`config.mk`:
```
export PLATFORM = asap7
export DESIGN_NAME = coeff_receiver_flat
export DESIGN_NICKNAME = d
export VERILOG_FILES = /design/src/rtl/coeff_receiver_pkg.sv /design/src/rtl/coeff_receiver_if.sv /design/src/rtl/coeff_receiver_modwait_timer.sv /design/src/rtl/coeff_receiver.sv /design/src/flat_wrapper.sv
export SDC_FILE = /design/constraint.sdc
export NUM_CORES = 1
export LEC_CHECK = 0
export BUFFER_PORTS_ARGS = -buffer_cell BUFx2_ASAP7_75t_R
export CAP_MARGIN = 15
export CELL_PAD_IN_SITES_DETAIL_PLACEMENT = 1
export CELL_PAD_IN_SITES_GLOBAL_PLACEMENT = 1
export CORE_MARGIN = 1.2
export CORE_UTILIZATION = 42
export CORNER = WC
export DETAILED_ROUTE_END_ITERATION = 7
export GPL_TIMING_DRIVEN = 0
export PLACE_DENSITY = 0.85
export SYNTH_ARGS = -nofsm -noshare
export SYNTH_HDL_FRONTEND = slang
export SYNTH_SLANG_ARGS = --single-unit
```
`constraint.sdc`:
```
# times in ps, capacitances in fF
create_clock -name clk -period 705 [get_ports clk]
set_clock_uncertainty 10 [all_clocks]
set_input_delay 35.25 -clock clk [delete_from_list [all_inputs] [get_ports clk]]
set_output_delay 35.25 -clock clk [all_outputs]
set_load 10 [all_outputs]
```
`src/rtl/coeff_receiver_pkg.sv`:
```
// Shared types and default sizes for the coefficient receiver.
package coeff_rx_pkg;

    typedef enum logic [1:0] {
        IDLE    = 2'd0,
        HOLD    = 2'd1,
        RELEASE = 2'd2
    } state_t;

    localparam int DEF_DATA_W    = 16;
    localparam int DEF_NUM_COEFF = 4;

endpackage

```
`src/rtl/coeff_receiver_if.sv`:
```
// Coefficient-load handshake between the loader (master) and the receiver (slave).
interface coeff_receiver_if #(
    parameter int DATA_W = 16,
    parameter int IDX_W  = 2
);
    logic              load_coeff;
    logic [IDX_W-1:0]  coefficient_num;
    logic [DATA_W-1:0] coeff_in;
    logic              modwait;

    modport master (output load_coeff, coefficient_num, coeff_in, input modwait);
    modport slave  (input load_coeff, coefficient_num, coeff_in, output modwait);
endinterface

```
`src/rtl/coeff_receiver_modwait_timer.sv`:
```
// Loadable down-counter that times how long modwait stays high; last flags count == 1.
module modwait_timer #(
    parameter int CNT_W = 2
) (
    input  logic             clk,
    input  logic             reset,
    input  logic             load,
    input  logic [CNT_W-1:0] load_val,
    output logic             last
);
    logic [CNT_W-1:0] count;

    always_ff @(posedge clk or posedge reset) begin
        if (reset)
            count <= '0;
        else if (load)
            count <= load_val;
        else if (count != '0)
            count <= count - 1'b1;
    end

    assign last = (count == CNT_W'(1));
endmodule

```
`src/rtl/coeff_receiver.sv`:
```
// Coefficient receiver: captures indexed words into a bank and acknowledges with modwait.
// Define COEFF_SHADOW_EN to drive coeff_out from a shadow bank updated once per complete set.
//
// state   | meaning
// IDLE    | ready; load_coeff captures a word
// HOLD    | modwait high while the write latency runs down
// RELEASE | one low cycle of modwait before re-arming
module coeff_receiver
    import coeff_rx_pkg::*;
#(
    parameter int DATA_W      = DEF_DATA_W,
    parameter int NUM_COEFF   = DEF_NUM_COEFF,
    parameter int WAIT_CYCLES = 2
) (
    input  logic                        clk,
    input  logic                        reset,
    coeff_receiver_if.slave             bus,
    output logic [NUM_COEFF*DATA_W-1:0] coeff_out,
    output logic                        coeff_valid,
    output logic                        set_done,
    output logic                        proto_err
);
    localparam int IDX_W = $clog2(NUM_COEFF);
    localparam int CNT_W = $clog2(WAIT_CYCLES + 1);
    localparam logic [IDX_W:0] IDX_LIMIT = (IDX_W + 1)'(NUM_COEFF);

    state_t                      state, state_nxt;
    logic                        capture;
    logic                        cnt_last;
    logic                        idx_ok;
    logic                        set_complete;
    logic [NUM_COEFF-1:0]        mask, mask_nxt;
    logic [DATA_W-1:0]           coeff_reg [NUM_COEFF];
    logic [NUM_COEFF*DATA_W-1:0] bank_flat;

    assign idx_ok       = ({1'b0, bus.coefficient_num} < IDX_LIMIT);
    assign set_complete = (&mask) & ~coeff_valid;

    modwait_timer #(.CNT_W(CNT_W)) u_timer (
        .clk      (clk),
        .reset    (reset),
        .load     (capture),
        .load_val (CNT_W'(WAIT_CYCLES)),
        .last     (cnt_last)
    );

    always_ff @(posedge clk or posedge reset) begin
        if (reset) begin
            state       <= IDLE;
            bus.modwait <= 1'b0;
        end else begin
            state       <= state_nxt;
            bus.modwait <= (state_nxt == HOLD);
        end
    end

    always_comb begin
        state_nxt = state;
        capture   = 1'b0;
        case (state)
            IDLE: begin
                if (bus.load_coeff) begin
                    capture   = 1'b1;
                    state_nxt = HOLD;
                end
            end
            HOLD:    if (cnt_last) state_nxt = RELEASE;
            RELEASE: state_nxt = IDLE;
            default: state_nxt = IDLE;
        endcase
    end

    // An index-0 capture starts a new set, so it wipes the mask before marking itself.
    always_comb begin
        mask_nxt = mask;
        if (capture && idx_ok) begin
            if (bus.coefficient_num == '0)
                mask_nxt = '0;
            mask_nxt[bus.coefficient_num] = 1'b1;
        end
    end

    always_ff @(posedge clk or posedge reset) begin
        if (reset) begin
            for (int k = 0; k < NUM_COEFF; k++)
                coeff_reg[k] <= '0;
            mask        <= '0;
            coeff_valid <= 1'b0;
            set_done    <= 1'b0;
            proto_err   <= 1'b0;
        end else begin
            if (capture && idx_ok)
                coeff_reg[bus.coefficient_num] <= bus.coeff_in;
            mask        <= mask_nxt;
            coeff_valid <= &mask;
            set_done    <= set_complete;
            if ((state == HOLD && bus.load_coeff) || (capture && !idx_ok))
                proto_err <= 1'b1;
        end
    end

    for (genvar g = 0; g < NUM_COEFF; g++) begin : g_flat
        assign bank_flat[g*DATA_W +: DATA_W] = coeff_reg[g];
    end

`ifdef COEFF_SHADOW_EN
    logic [NUM_COEFF*DATA_W-1:0] shadow;

    always_ff @(posedge clk or posedge reset) begin
        if (reset)
            shadow <= '0;
        else if (set_complete)
            shadow <= bank_flat;
    end

    assign coeff_out = shadow;
`else
    assign coeff_out = bank_flat;
`endif

endmodule

```
`src/flat_wrapper.sv`:
```
// flat-port wrapper written by rule: the top's interface ports become plain ports
module coeff_receiver_flat import coeff_rx_pkg::*;
#(
    parameter int DATA_W      = DEF_DATA_W,
    parameter int NUM_COEFF   = DEF_NUM_COEFF,
    parameter int WAIT_CYCLES = 2
)
  (clk, reset, coeff_out, coeff_valid, set_done, proto_err, bus_load_coeff, bus_coefficient_num, bus_coeff_in, bus_modwait);
  coeff_receiver_if #(.DATA_W(DATA_W), .IDX_W(2)) bus_i ();
  input  logic clk;
  input  logic reset;
  output logic [NUM_COEFF*DATA_W-1:0] coeff_out;
  output logic coeff_valid;
  output logic set_done;
  output logic proto_err;
  input wire logic [$bits(bus_i.load_coeff)-1:0] bus_load_coeff;
  input wire logic [$bits(bus_i.coefficient_num)-1:0] bus_coefficient_num;
  input wire logic [$bits(bus_i.coeff_in)-1:0] bus_coeff_in;
  output wire logic [$bits(bus_i.modwait)-1:0] bus_modwait;
  assign bus_i.load_coeff = bus_load_coeff;
  assign bus_i.coefficient_num = bus_coefficient_num;
  assign bus_i.coeff_in = bus_coeff_in;
  assign bus_modwait = bus_i.modwait;
  coeff_receiver #(.DATA_W(DATA_W), .NUM_COEFF(NUM_COEFF), .WAIT_CYCLES(WAIT_CYCLES)) u_core (.clk(clk), .reset(reset), .bus(bus_i), .coeff_out(coeff_out), .coeff_valid(coeff_valid), .set_done(set_done), .proto_err(proto_err));
endmodule
```
==> results.md, run 1 <==
* Clk Tree Root Cell: BUFx4
* Die Width at between 10 and 15 um
* Tcrit/Tclk final at 0.523
* Startpoint Class: flop
* Hold/Removal Path Class: in2reg
* First-pass GRT wire length at between 2000 and 2500 um
* DP Wirelength at between 900 and 1000 um
* Clock Path Buffers at 2
* Setup CP Type: reg2out
* Core area at 114 um^2
* Final Max Tran Viols at 0
* Iteration count of the initial detailed-routing pass at 4
* Peak supply drop at ~4.2 mV
* Crit. End Element: primary output
* Fin util at 0.588
* Fmax at 2710 MHz
* Reg clk slew, reported paths at roughly 33 ps
* Starting density of the core at 0.438
* Hold Fails Final Rpt at 0
* Gpl congestion at 0.564
* Aggregate global routing overflow at 0
* P&R area growth vs syn at 34.2%
* Dominant cell type by area after synthesis: DFFASRHQNx1
* Top-Level Pins at a little under 90
* Inst Count DP at ~570
* Setup TNS Final at 0 ps
* Clock sink total at 75
* Final setup fails at 0
* Via count of the routed design at approximately 3900
* Antenna cells at 0
* # nets final at ~560
* # port buffers at 85
* Die Y at around 13 um
* DR vias/cell at approximately 6.3
* Data required, critical path at 660 ps
* Final min period at between 300 and 400 ps
* Area share of the leading cell type in the synthesized netlist at 0.571
* Max cap viols at 0
* Die area at about 180 um^2
* Critical-path maximum fanout at 7
* Post-Layout Cell Count at 618
* Mapped Area at between 40 and 50 um^2
* Max transition margin at 0.678
* Rows at 39
* Largest net degree at the start of global routing at 31
* Yosys warns at 1
* Yosys reg bits at 75
* RSZ-0062 raised after global routing: no
* Top cells by area, synth: DFFASRHQNx1, OA21x2, OR4x1
* Hold Buf Count CTS at 33
* Via count of the first global-routing pass at ~3800
* Hold Slack at around 14 ps
* Worst-Margin Slew at between 100 and 150 ps
* Lkg Pwr at roughly 600 nW
* Clock Latency Late Sink at around 91 ps
* Syn_area_per_cell at ~0.15 um^2
* Share of the yosys chip area belonging to registers at 0.571
* Gr usage total at 0.0893
* Final ANT Viol Nets at 0
* Wire per inst at 2.09 um
* Crit path DAT at about 320 ps
* Post-cts sizing count at 0
* 1st-iter DRT viols at approximately 110
* Post-synthesis cell type count at 24
* Syn Inst Count at 326
* Worst Slack Setup Final at 336 ps
* Outcome: complete, no violations
* PwrDens at 9430 nW/um^2
* Postcts setup bufs at 0
* WL final at about 1300 um
* CTS H-tree lvls at 3
* Share of layout cells above drive strength 1 at 0.480
* Remaining DRCs at 0
* CTS tree: done
* Setup WS pre-CTS at 356 ps
* Total CTS buffers at 9
==> per-layer routing <==
layer / routed length (um) / vias up / global-route usage
M6: 0 / 0 / 0
M4: 127 / 70 / 0.0293
M5: 53 / 0 / 0.0292
M2: 467 / 2147 / 0.196
M1: - / 1407 / -
M7: 0 / - / 0
M3: 643 / 297 / 0.184
==> cell families (layout without fill, tap and decap cells) <==
logic type             Yosys count  count (layout)  share of synthesized area
AO/OA/AOI/OAI                   70              70                      0.144
buffers and inverters          101             241                      0.113
flip-flops                      75              75                      0.571
other                            1              75                   0.000879
AND/OR/NAND/NOR                 79              79                      0.170
==> through the flow <==
step / total power [mW] / cell area [um^2]
after floorplan: 0.487 / 53.0
after global placement: 0.553 / 61.5
after detailed placement: 0.558 / 62.2
after CTS: 0.631 / 66.5
after global routing: 0.648 / 66.8
final: 0.630 / 66.8
==> cells in the mapped netlist <==
master and n:
NAND3x2 1, BUFx6f 2, BUFx4f 5, INVx3 1, AO21x1 1, OAI21x1 1
OA21x2 66, BUFx3 4, NOR2x1 2, OR4x1 49, OR2x2 18, DFFASRHQNx1 75
AND3x1 2, BUFx2 14, AND2x2 1, AOI21x1 1, INVx1 74, OR3x1 1
INVx4 1, OA211x2 1, AND5x2 3, TIEHIx1 1, AND5x1 1, OR3x2 1
==> cells in the final DEF, fill, tap and decap left out, types with 2 or more instances in the layout <==
cell           n
BUFx4          9
OR4x1         49
INVx1         73
BUFx3          4
BUFx16f        2
AND3x1         2
TIEHIx1       75
OR2x2         18
BUFx4f         5
BUFx6f         2
OA21x2        66
AND5x2         3
DFFASRHQNx1   75
BUFx8          4
BUFx2        138
NOR2x1         2
INVx3          2
==> final timing paths <==
check | start | to | slack [ps] | cells after the start
min in group asynchronous | reset | u_core.set_done | 30 | 5
setup reg to reg | u_core.state[0] | u_core.coeff_out[49] | 346 | 5
setup / recovery | u_core.state[0] | bus_modwait | 336 | 3
max in group asynchronous | reset | u_core.coeff_out[23] | 549 | 6
hold reg to reg | u_core.mask[3] | u_core.mask[3] | 74 | 1
hold / removal | bus_coefficient_num[1] | u_core.coeff_out[22] | 14 | 3
==> power by group <==
group	internal [mW]	total [mW]	switching [mW]
registers	0.174	0.190	0.0159
logic	0.113	0.369	0.255
clock network	0.0395	0.0719	0.0323
total	0.326	0.630	0.304
==> state kept, by name (all words and copies together) (netlist names) <==
signal,flops
u_core.state,2
u_core.u_timer.count,2
u_core.proto_err,1
u_core.set_done,1
u_core.coeff_valid,1
u_core.mask,4
u_core.coeff_out,64
==> worst max-delay path, cell delays in order (launching register included) <==
cell and delay, ps:
DFFASRHQNx1 96, BUFx4f 45, INVx1 26, BUFx2 64
==> final cells by class <==
| cell class | count | area (um^2) |
|---|---|---|
| plain buffers | 25 | 2.25 |
| clock buffers | 16 | 1.97 |
| fillers | 828 | 46.9 |
| inverters | 76 | 3.43 |
| multi-input cells | 149 | 15.7 |
| flip-flops and latches | 75 | 28.4 |
| well taps | 78 | 2.27 |
| tie cells | 75 | 3.28 |
| repair buffers | 124 | 9.54 |
Note: power is estimated with default switching activity, not from simulation.
==> run 2: changes to the inputs <==
Settings changed: CORE_UTILIZATION 42 to 39, PLACE_DENSITY 0.85 to 0.83.
Clock period 705 ps to 302 ps, I/O delays scaled along.
==> run 2 against run 1 <==
The flow now finishes with violations (setup timing). Power grew 140%. Sequential share of layout area decreased by 1.7 points. Worst setup slack worse by 370 ps. Worst hold slack worse by 8.6 ps. Non-clock buffer count is 10 higher. First-iteration DRC count decreased by 4.6%. Register-to-register slack got worse by 380 ps. Core utilization is 2.8 points lower. Sequential power rose by 130%. Highest routed layer unchanged.
==> results.md, run 2 (synthesized netlist as in run 1, its figures left out) <==
* Reg clk slew, reported paths at 34 ps (about the same)
* Worst-path cell chain: BUFx6f -> NAND3x2 -> BUFx3 -> OR4x1 -> OA21x2
* # port buffers at 85 (unchanged)
* Crit. End Element: flop
* Via count of the routed design at 3961 (+1.0%)
* Top-Level Pins at 89 (unchanged)
* Startpoint Class: flop
* Worst Slack Setup Final at -29.7 ps (-366 ps)
* First-pass GRT wire length at 2040 um (+1.1%)
* Core area at 124 um^2 (+9.3%)
* Final min period at around 330 ps
* Die Y at 13.7 um (+3.1%)
* 1st-iter DRT viols at 104 (-4.6%)
* # nets final at 566 (+1.8%)
* Hold/Removal Path Class: in2reg
* Setup TNS Final at -1648 ps (-1648 ps)
* Antenna cells at 0 (unchanged)
* Max reg flops at 64 (unchanged)
* Most frequent cells in the layout: DFFASRHQNx1, TIEHIx1, BUFx2
* Tcrit/Tclk final at 1.10
* Die Width at 13.7 um (+3.1%)
* Iteration count of the initial detailed-routing pass at 4 (unchanged)
* Fin util at 0.559 (-0.0283)
* Crit path DAT at 386 ps (+63 ps)
* Critical R2R Launch: u_core.state[0]
* Fmax at between 3000 and 4000 MHz
* Starting density of the core at 0.400 (-0.0374)
* P&R area growth vs syn at 39.7%
* WHS Endpoint: u_core.coeff_out[56]
* Hold Crit Start: bus_coeff_in[8]
* Via count of the first global-routing pass at 3750 (-1.2%)
* Inst Count DP at 569 (+0.71%)
* Lkg Pwr at 682 nW (+13%)
* Clock Path Buffers at 2 (unchanged)
* Clock Latency Late Sink at 91 ps (about the same)
* Data required, critical path at 356 ps (-303 ps)
* Setup slack, reg-to-reg at -30 ps (-376 ps)
* DP Wirelength at 943 um (+2.3%)
* CTS tree: done
* Final setup fails at 69 (+69)
* Worst R2R Path Depth at 5 (unchanged)
* Die area at 188 um^2 (+6.3%)
* CTS H-tree lvls at 3 (unchanged)
* Final ANT Viol Nets at 0 (unchanged)
* Setup CP Type: reg2reg
* Setup crit start: u_core.state[0]
* PwrDens at 22000 nW/um^2 (+130%)
* DR vias/cell at 6.27 (-1.2%)
* Share of layout cells above drive strength 1 at 0.491 (+0.0113)
* Hold Fails Final Rpt at 0 (unchanged)
* Gr usage total at 0.0853 (-0.00398)
* Wire per inst at 2.08 um (-0.40%)
* Largest net degree at the start of global routing at 31 (unchanged)
* Max transition margin at 0.463 (-0.215)
* Total CTS buffers at 9 (unchanged)
* Worst-Margin Slew at 172 ps (+68.9 ps)
* Critical-path maximum fanout at 10 (+3)
* Critical path's largest stage delay at 96 ps (about the same)
* RSZ-0062 raised after global routing: yes
* Remaining DRCs at 0 (unchanged)
* Clock sink total at 75 (unchanged)
* Reg-to-reg endpoint: u_core.coeff_out[9]
* Final Max Tran Viols at 0 (unchanged)
* Clk Tree Root Cell: BUFx4
* Hold Crit Depth at 4 (+1)
* Gpl congestion at 0.545 (-3.5%)
* Aggregate global routing overflow at 0 (unchanged)
* Peak supply drop at 9.33 mV (+120%)
* Rows at 41 (+5.1%)
* WL final at 1320 um (+1.9%)
* Violations in the final reports: setup timing
* Post-Layout Cell Count at 632 (+2.3%)
* Slowest cell on the critical path: DFFASRHQNx1
* Max cap viols at 0 (unchanged)
* Outcome: finished with violations
[run 2: critical path: cells and delay by family (launching register included)]
family / cells / cell delay [ps]
buffers and inverters: 2 / 94
DFF: 1 / 96
AOI/OAI and AO/OA: 1 / 31
and+or+nand+nor: 2 / 71
[run 2: through the flow]
stage               instance area [um^2]  hold slack (ps)  power [mW]  worst slack, ps
global route                        69.5             1.22        1.57            -37.1
detailed placement                  62.3             46.2        1.30            -37.9
CTS                                 68.2            -48.1        1.49            -28.7
finish                              69.5             5.65        1.53            -29.7
global placement                    61.7             53.2        1.29            -35.4
floorplan                           53.1             19.9        1.14            -16.4
[run 2: what timing repair did]
item	CTS	global route
pin swaps	3	1
endpoints found under the hold margin	92	6
setup buffers	5	0
endpoints found under the setup margin	74	131
gates resized for setup	29	63
hold buffers	38	4
[run 2: how the worst max path moves through the flow]
stage	endpoint	slack, ps	cells after the start
3_3_place_gp	u_core.coeff_out[48]	-35	5
6_report	u_core.coeff_out[9]	-30	5
2_1_floorplan	u_core.coeff_out[56]	-16	5
3_5_place_dp	u_core.coeff_out[51]	-38	5
4_1_cts	u_core.coeff_out[51]	-29	5
5_1_grt	u_core.coeff_out[26]	-37	5
[run 2: where the power goes]
group	leakage (nW)	internal, mW	switching (mW)	total (mW)
Sequential	189	0.405	0.0375	0.443
Clock	34.3	0.0878	0.0774	0.165
Combinational	458	0.318	0.604	0.922
[run 2: area by class of cell]
cell class | count | area (um^2)
Clock inverter | 2 | 0.160
Clock buffer | 14 | 1.78
Tap cell | 82 | 2.39
Multi-Input combinational cell | 149 | 15.7
Inverter | 76 | 3.48
Tie cell | 75 | 3.28
Timing Repair Buffer | 134 | 11.7
Buffer | 25 | 2.67
Sequential cell | 75 | 28.4
Fill cell | 874 | 54.8
[run 2: per-layer routing]
layer	wire, um	vias up	track usage	part of all wire
M1	-	1427	-	-
M4	136	71	0.0265	0.10
M3	652	296	0.171	0.50
M6	0	0	0	0
M2	455	2167	0.184	0.35
M7	0	-	0	0
M5	70	0	0.0378	0.053
==> run 3: changes to the inputs <==
--- a/config.mk
+++ b/config.mk
@@ -19,2 +19,4 @@
 export SYNTH_HDL_FRONTEND = slang
+export SYNTH_HIERARCHICAL = 1
+export SYNTH_MINIMUM_KEEP_SIZE = 0
 export SYNTH_SLANG_ARGS = --single-unit
==> constraint.sdc (replaced) <==
# times in ps, capacitances in fF
create_clock -name clk -period 302 [get_ports clk]
set_clock_uncertainty 10 [all_clocks]
set_input_delay 60.4 -clock clk [delete_from_list [all_inputs] [get_ports clk]]
set_output_delay 60.4 -clock clk [all_outputs]
set_load 10 [all_outputs]
==> run 3 against run 2 <==
The run still ends with setup timing unresolved. Worst setup slack lost 27 ps. Die area grew 0.79%. Final cell count grew 12%. Sequential power rose by 4%. Critical endpoint is now u_core/coeff_out[27]. Largest cell class unchanged.
==> results.md, run 3 <==
* Clock sink total at 75 (unchanged)
* Wire per inst at 2.24 um (+7.8%)
* Max transition margin at 0.708 (+0.245)
* Final ANT Viol Nets at 0 (unchanged)
* Clk Tree Root Cell: BUFx4
* Outcome: finished with violations
* 1st-iter DRT viols at 89 (-14%)
* Crit. End Element: flop
* Die area at 189 um^2 (+0.79%)
* Max cap viols at 0 (unchanged)
* DR vias/cell at 6.17 (-1.6%)
* DP Wirelength at 943 um (about the same)
* CTS tree: done
* Most frequent cells in the layout: BUFx2, BUFx6f, TIEHIx1
* Total CTS buffers at 9 (unchanged)
* Aggregate global routing overflow at 0 (unchanged)
* Yosys reg bits at 75 (unchanged)
* Critical path's largest stage delay at 93 ps (-3 ps)
* Commonest non-fill, non-tap cell in the layout: BUFx2
* Gr usage total at 0.0952 (+0.00985)
* Worst-path cell chain: BUFx6f -> AND4x1 -> BUFx6f -> BUFx6f -> AO21x1 -> OA21x2
* Setup slack, reg-to-reg at -57 ps (-27 ps)
* Hold/Removal Path Class: in2reg
* Final min period at 359 ps (+27.1 ps)
* Worst Slack Setup Final at -56.9 ps (-27.1 ps)
* Worst-Margin Slew at 93.4 ps (-78.5 ps)
* # nets final at 640 (+13%)
* Fin util at 0.646 (+0.0867)
* Syn_area_per_cell at 0.151 um^2 (-0.86%)
* Synth top cells by count: INVx1, DFFASRHQNx1, OA21x2, OR4x1, OR2x2
* Yosys warns at 34 (+33)
* Fmax at 2790 MHz (-7.6%)
* Clock Latency Late Sink at 92 ps (about the same)
* CTS H-tree lvls at 3 (unchanged)
* Dominant cell type by area after synthesis: DFFASRHQNx1
* RSZ-0062 raised after global routing: yes
* Post-synthesis cell type count at 27 (+13%)
* Lkg Pwr at 918 nW (+35%)
* Via count of the first global-routing pass at 4199 (+12%)
* # port buffers at 86 (+1.2%)
* Final setup fails at 139 (+100%)
* Top cells by area, synth: DFFASRHQNx1, OA21x2, OR4x1
* Most used cell, CP: BUFx6f
* Violations in the final reports: setup timing
* Area share of the leading cell type in the synthesized netlist at 0.566 (-0.00547)
* Post-synth ARST share at 1.00 (unchanged)
* Syn Inst Count at 332 (+1.8%)
* Peak supply drop at 15.5 mV (+66%)
* P&R area growth vs syn at 60.6%
* Iteration count of the initial detailed-routing pass at 3 (-1)
* Critical-path maximum fanout at 6 (-4)
* Data required, critical path at 360 ps (+4 ps)
* Most common cell in the synthesized netlist: INVx1
* Starting density of the core at 0.402 (+0.00193)
* Tcrit/Tclk final at 1.19 (+0.0898)
* Clock Path Buffers at 2 (unchanged)
* Hold Fails Final Rpt at 0 (unchanged)
* Die Y at 13.8 um (+0.39%)
* CP bufs+invs at 3 (+1)
* Reg clk slew, reported paths at 34 ps (about the same)
* Gpl congestion at 0.566 (+4.0%)
* Antenna cells at 0 (unchanged)
* Top-Level Pins at 89 (unchanged)
* Rows at 41 (unchanged)
* PwrDens at 22900 nW/um^2 (+3.9%)
* Die Width at 13.8 um (+0.39%)
* WL final at 1580 um (+20%)
* Remaining DRCs at 0 (unchanged)
* Share of the yosys chip area belonging to registers at 0.566 (-0.00547)
* Mapped Area at 50.3 um^2 (+0.97%)
* Max reg flops at 64 (unchanged)
* First-pass GRT wire length at 2280 um (+12%)
* Share of layout cells above drive strength 1 at 0.638 (+0.147)
* Core area at 125 um^2 (+0.48%)
* Largest net degree at the start of global routing at 27 (-13%)
* Setup CP Type: reg2reg
* Crit path DAT at 417 ps (+31 ps)
* CP delay by family, top: buffers and inverters
* Setup TNS Final at -4325 ps (-2677 ps)
* Design Power at 1.85 mW (+21%)
* Slowest cell on the critical path: DFFASRHQNx1
* Ys flop type: DFFASRHQNx1
* Final Max Tran Viols at 0 (unchanged)
* # fillers at 904 (+3.4%)
* Via count of the routed design at 4353 (+9.9%)
* Startpoint Class: flop
## run 3: where the power goes
part / switching (mW) / leakage (nW) / total, mW / internal, mW
Combinational: 0.680 / 698 / 1.23 / 0.546
Sequential: 0.0598 / 189 / 0.460 / 0.400
Clock: 0.0821 / 30.2 / 0.158 / 0.0761
Total: 0.822 / 918 / 1.85 / 1.02
## run 3: timing repair
action / CTS / global route
hold endpoints to repair: 49 / 2
pin swaps: 7 / 12
cloned: 4 / 1
setup endpoints to repair: 132 / 139
setup buffers: 58 / 33
gates resized for setup: 252 / 34
hold buffers: 18 / 1
## run 3: final timing paths
check                                      from                       to  depth (start not counted)
worst max register to register  u_core/state[0]     u_core/coeff_out[27]                          6
worst min register to register   u_core/mask[3]           u_core/mask[3]                          1
worst max-delay path            u_core/state[0]     u_core/coeff_out[27]                          6
min in group asynchronous                 reset  u_core/u_timer/count[1]                          4
worst min-delay path             bus_load_coeff          u_core/state[0]                          2
max in group asynchronous                 reset     u_core/coeff_out[38]                          7
## run 3: logic make-up after synthesis
logic type,after synthesis,synth area share
AOI/OAI and AO/OA,87,0.176
and+or+nand+nor,66,0.143
DFF,75,0.566
buffers and inverters,101,0.113
other,3,0.00261
## run 3: metrics by stage
step | cell area [um^2] | std cells | hold WS (ps) | worst slack, ps
6_report | 80.7 | 706 | 8.05 | -56.9
4_1_cts | 77.7 | 673 | -4.21 | -44.4
3_5_place_dp | 63.7 | 577 | 64.7 | -55.9
3_3_place_gp | 62.9 | 574 | 61.7 | -51.1
5_1_grt | 80.7 | 706 | 3.34 | -65.3
2_1_floorplan | 54.3 | 406 | 31.2 | -28.5
## run 3: cell type report
type,instances,area [um^2],share of cell area
plain buffers,22,2.74,0.0340
clock buffers,13,1.55,0.0192
clock inverters,3,0.233,0.00289
inverters,78,4.45,0.0551
multi-input cells,153,16.2,0.201
flip-flops and latches,75,28.4,0.352
well taps,82,2.39,0.0296
tie cells,77,3.37,0.0417
repair buffers,203,21.3,0.264
## run 3: metal layers
| layer | up-vias | global-route usage | wire (um) |
|---|---|---|---|
| M1 | 1561 | - | - |
| M2 | 2398 | 0.184 | 500 |
| M3 | 315 | 0.215 | 880 |
| M4 | 79 | 0.0242 | 126 |
| M5 | 0 | 0.0389 | 76 |
| M6 | 0 | 0 | 0 |
| M7 | - | 0 | 0 |
## run 3: worst reg2reg max path: cells and delay by family, from the launching register on
| kind | cells | stage delay [ps] |
|---|---|---|
| compound gates | 2 | 72 |
| buf+inv | 3 | 106 |
| flops | 1 | 93 |
| simple gates | 1 | 54 |
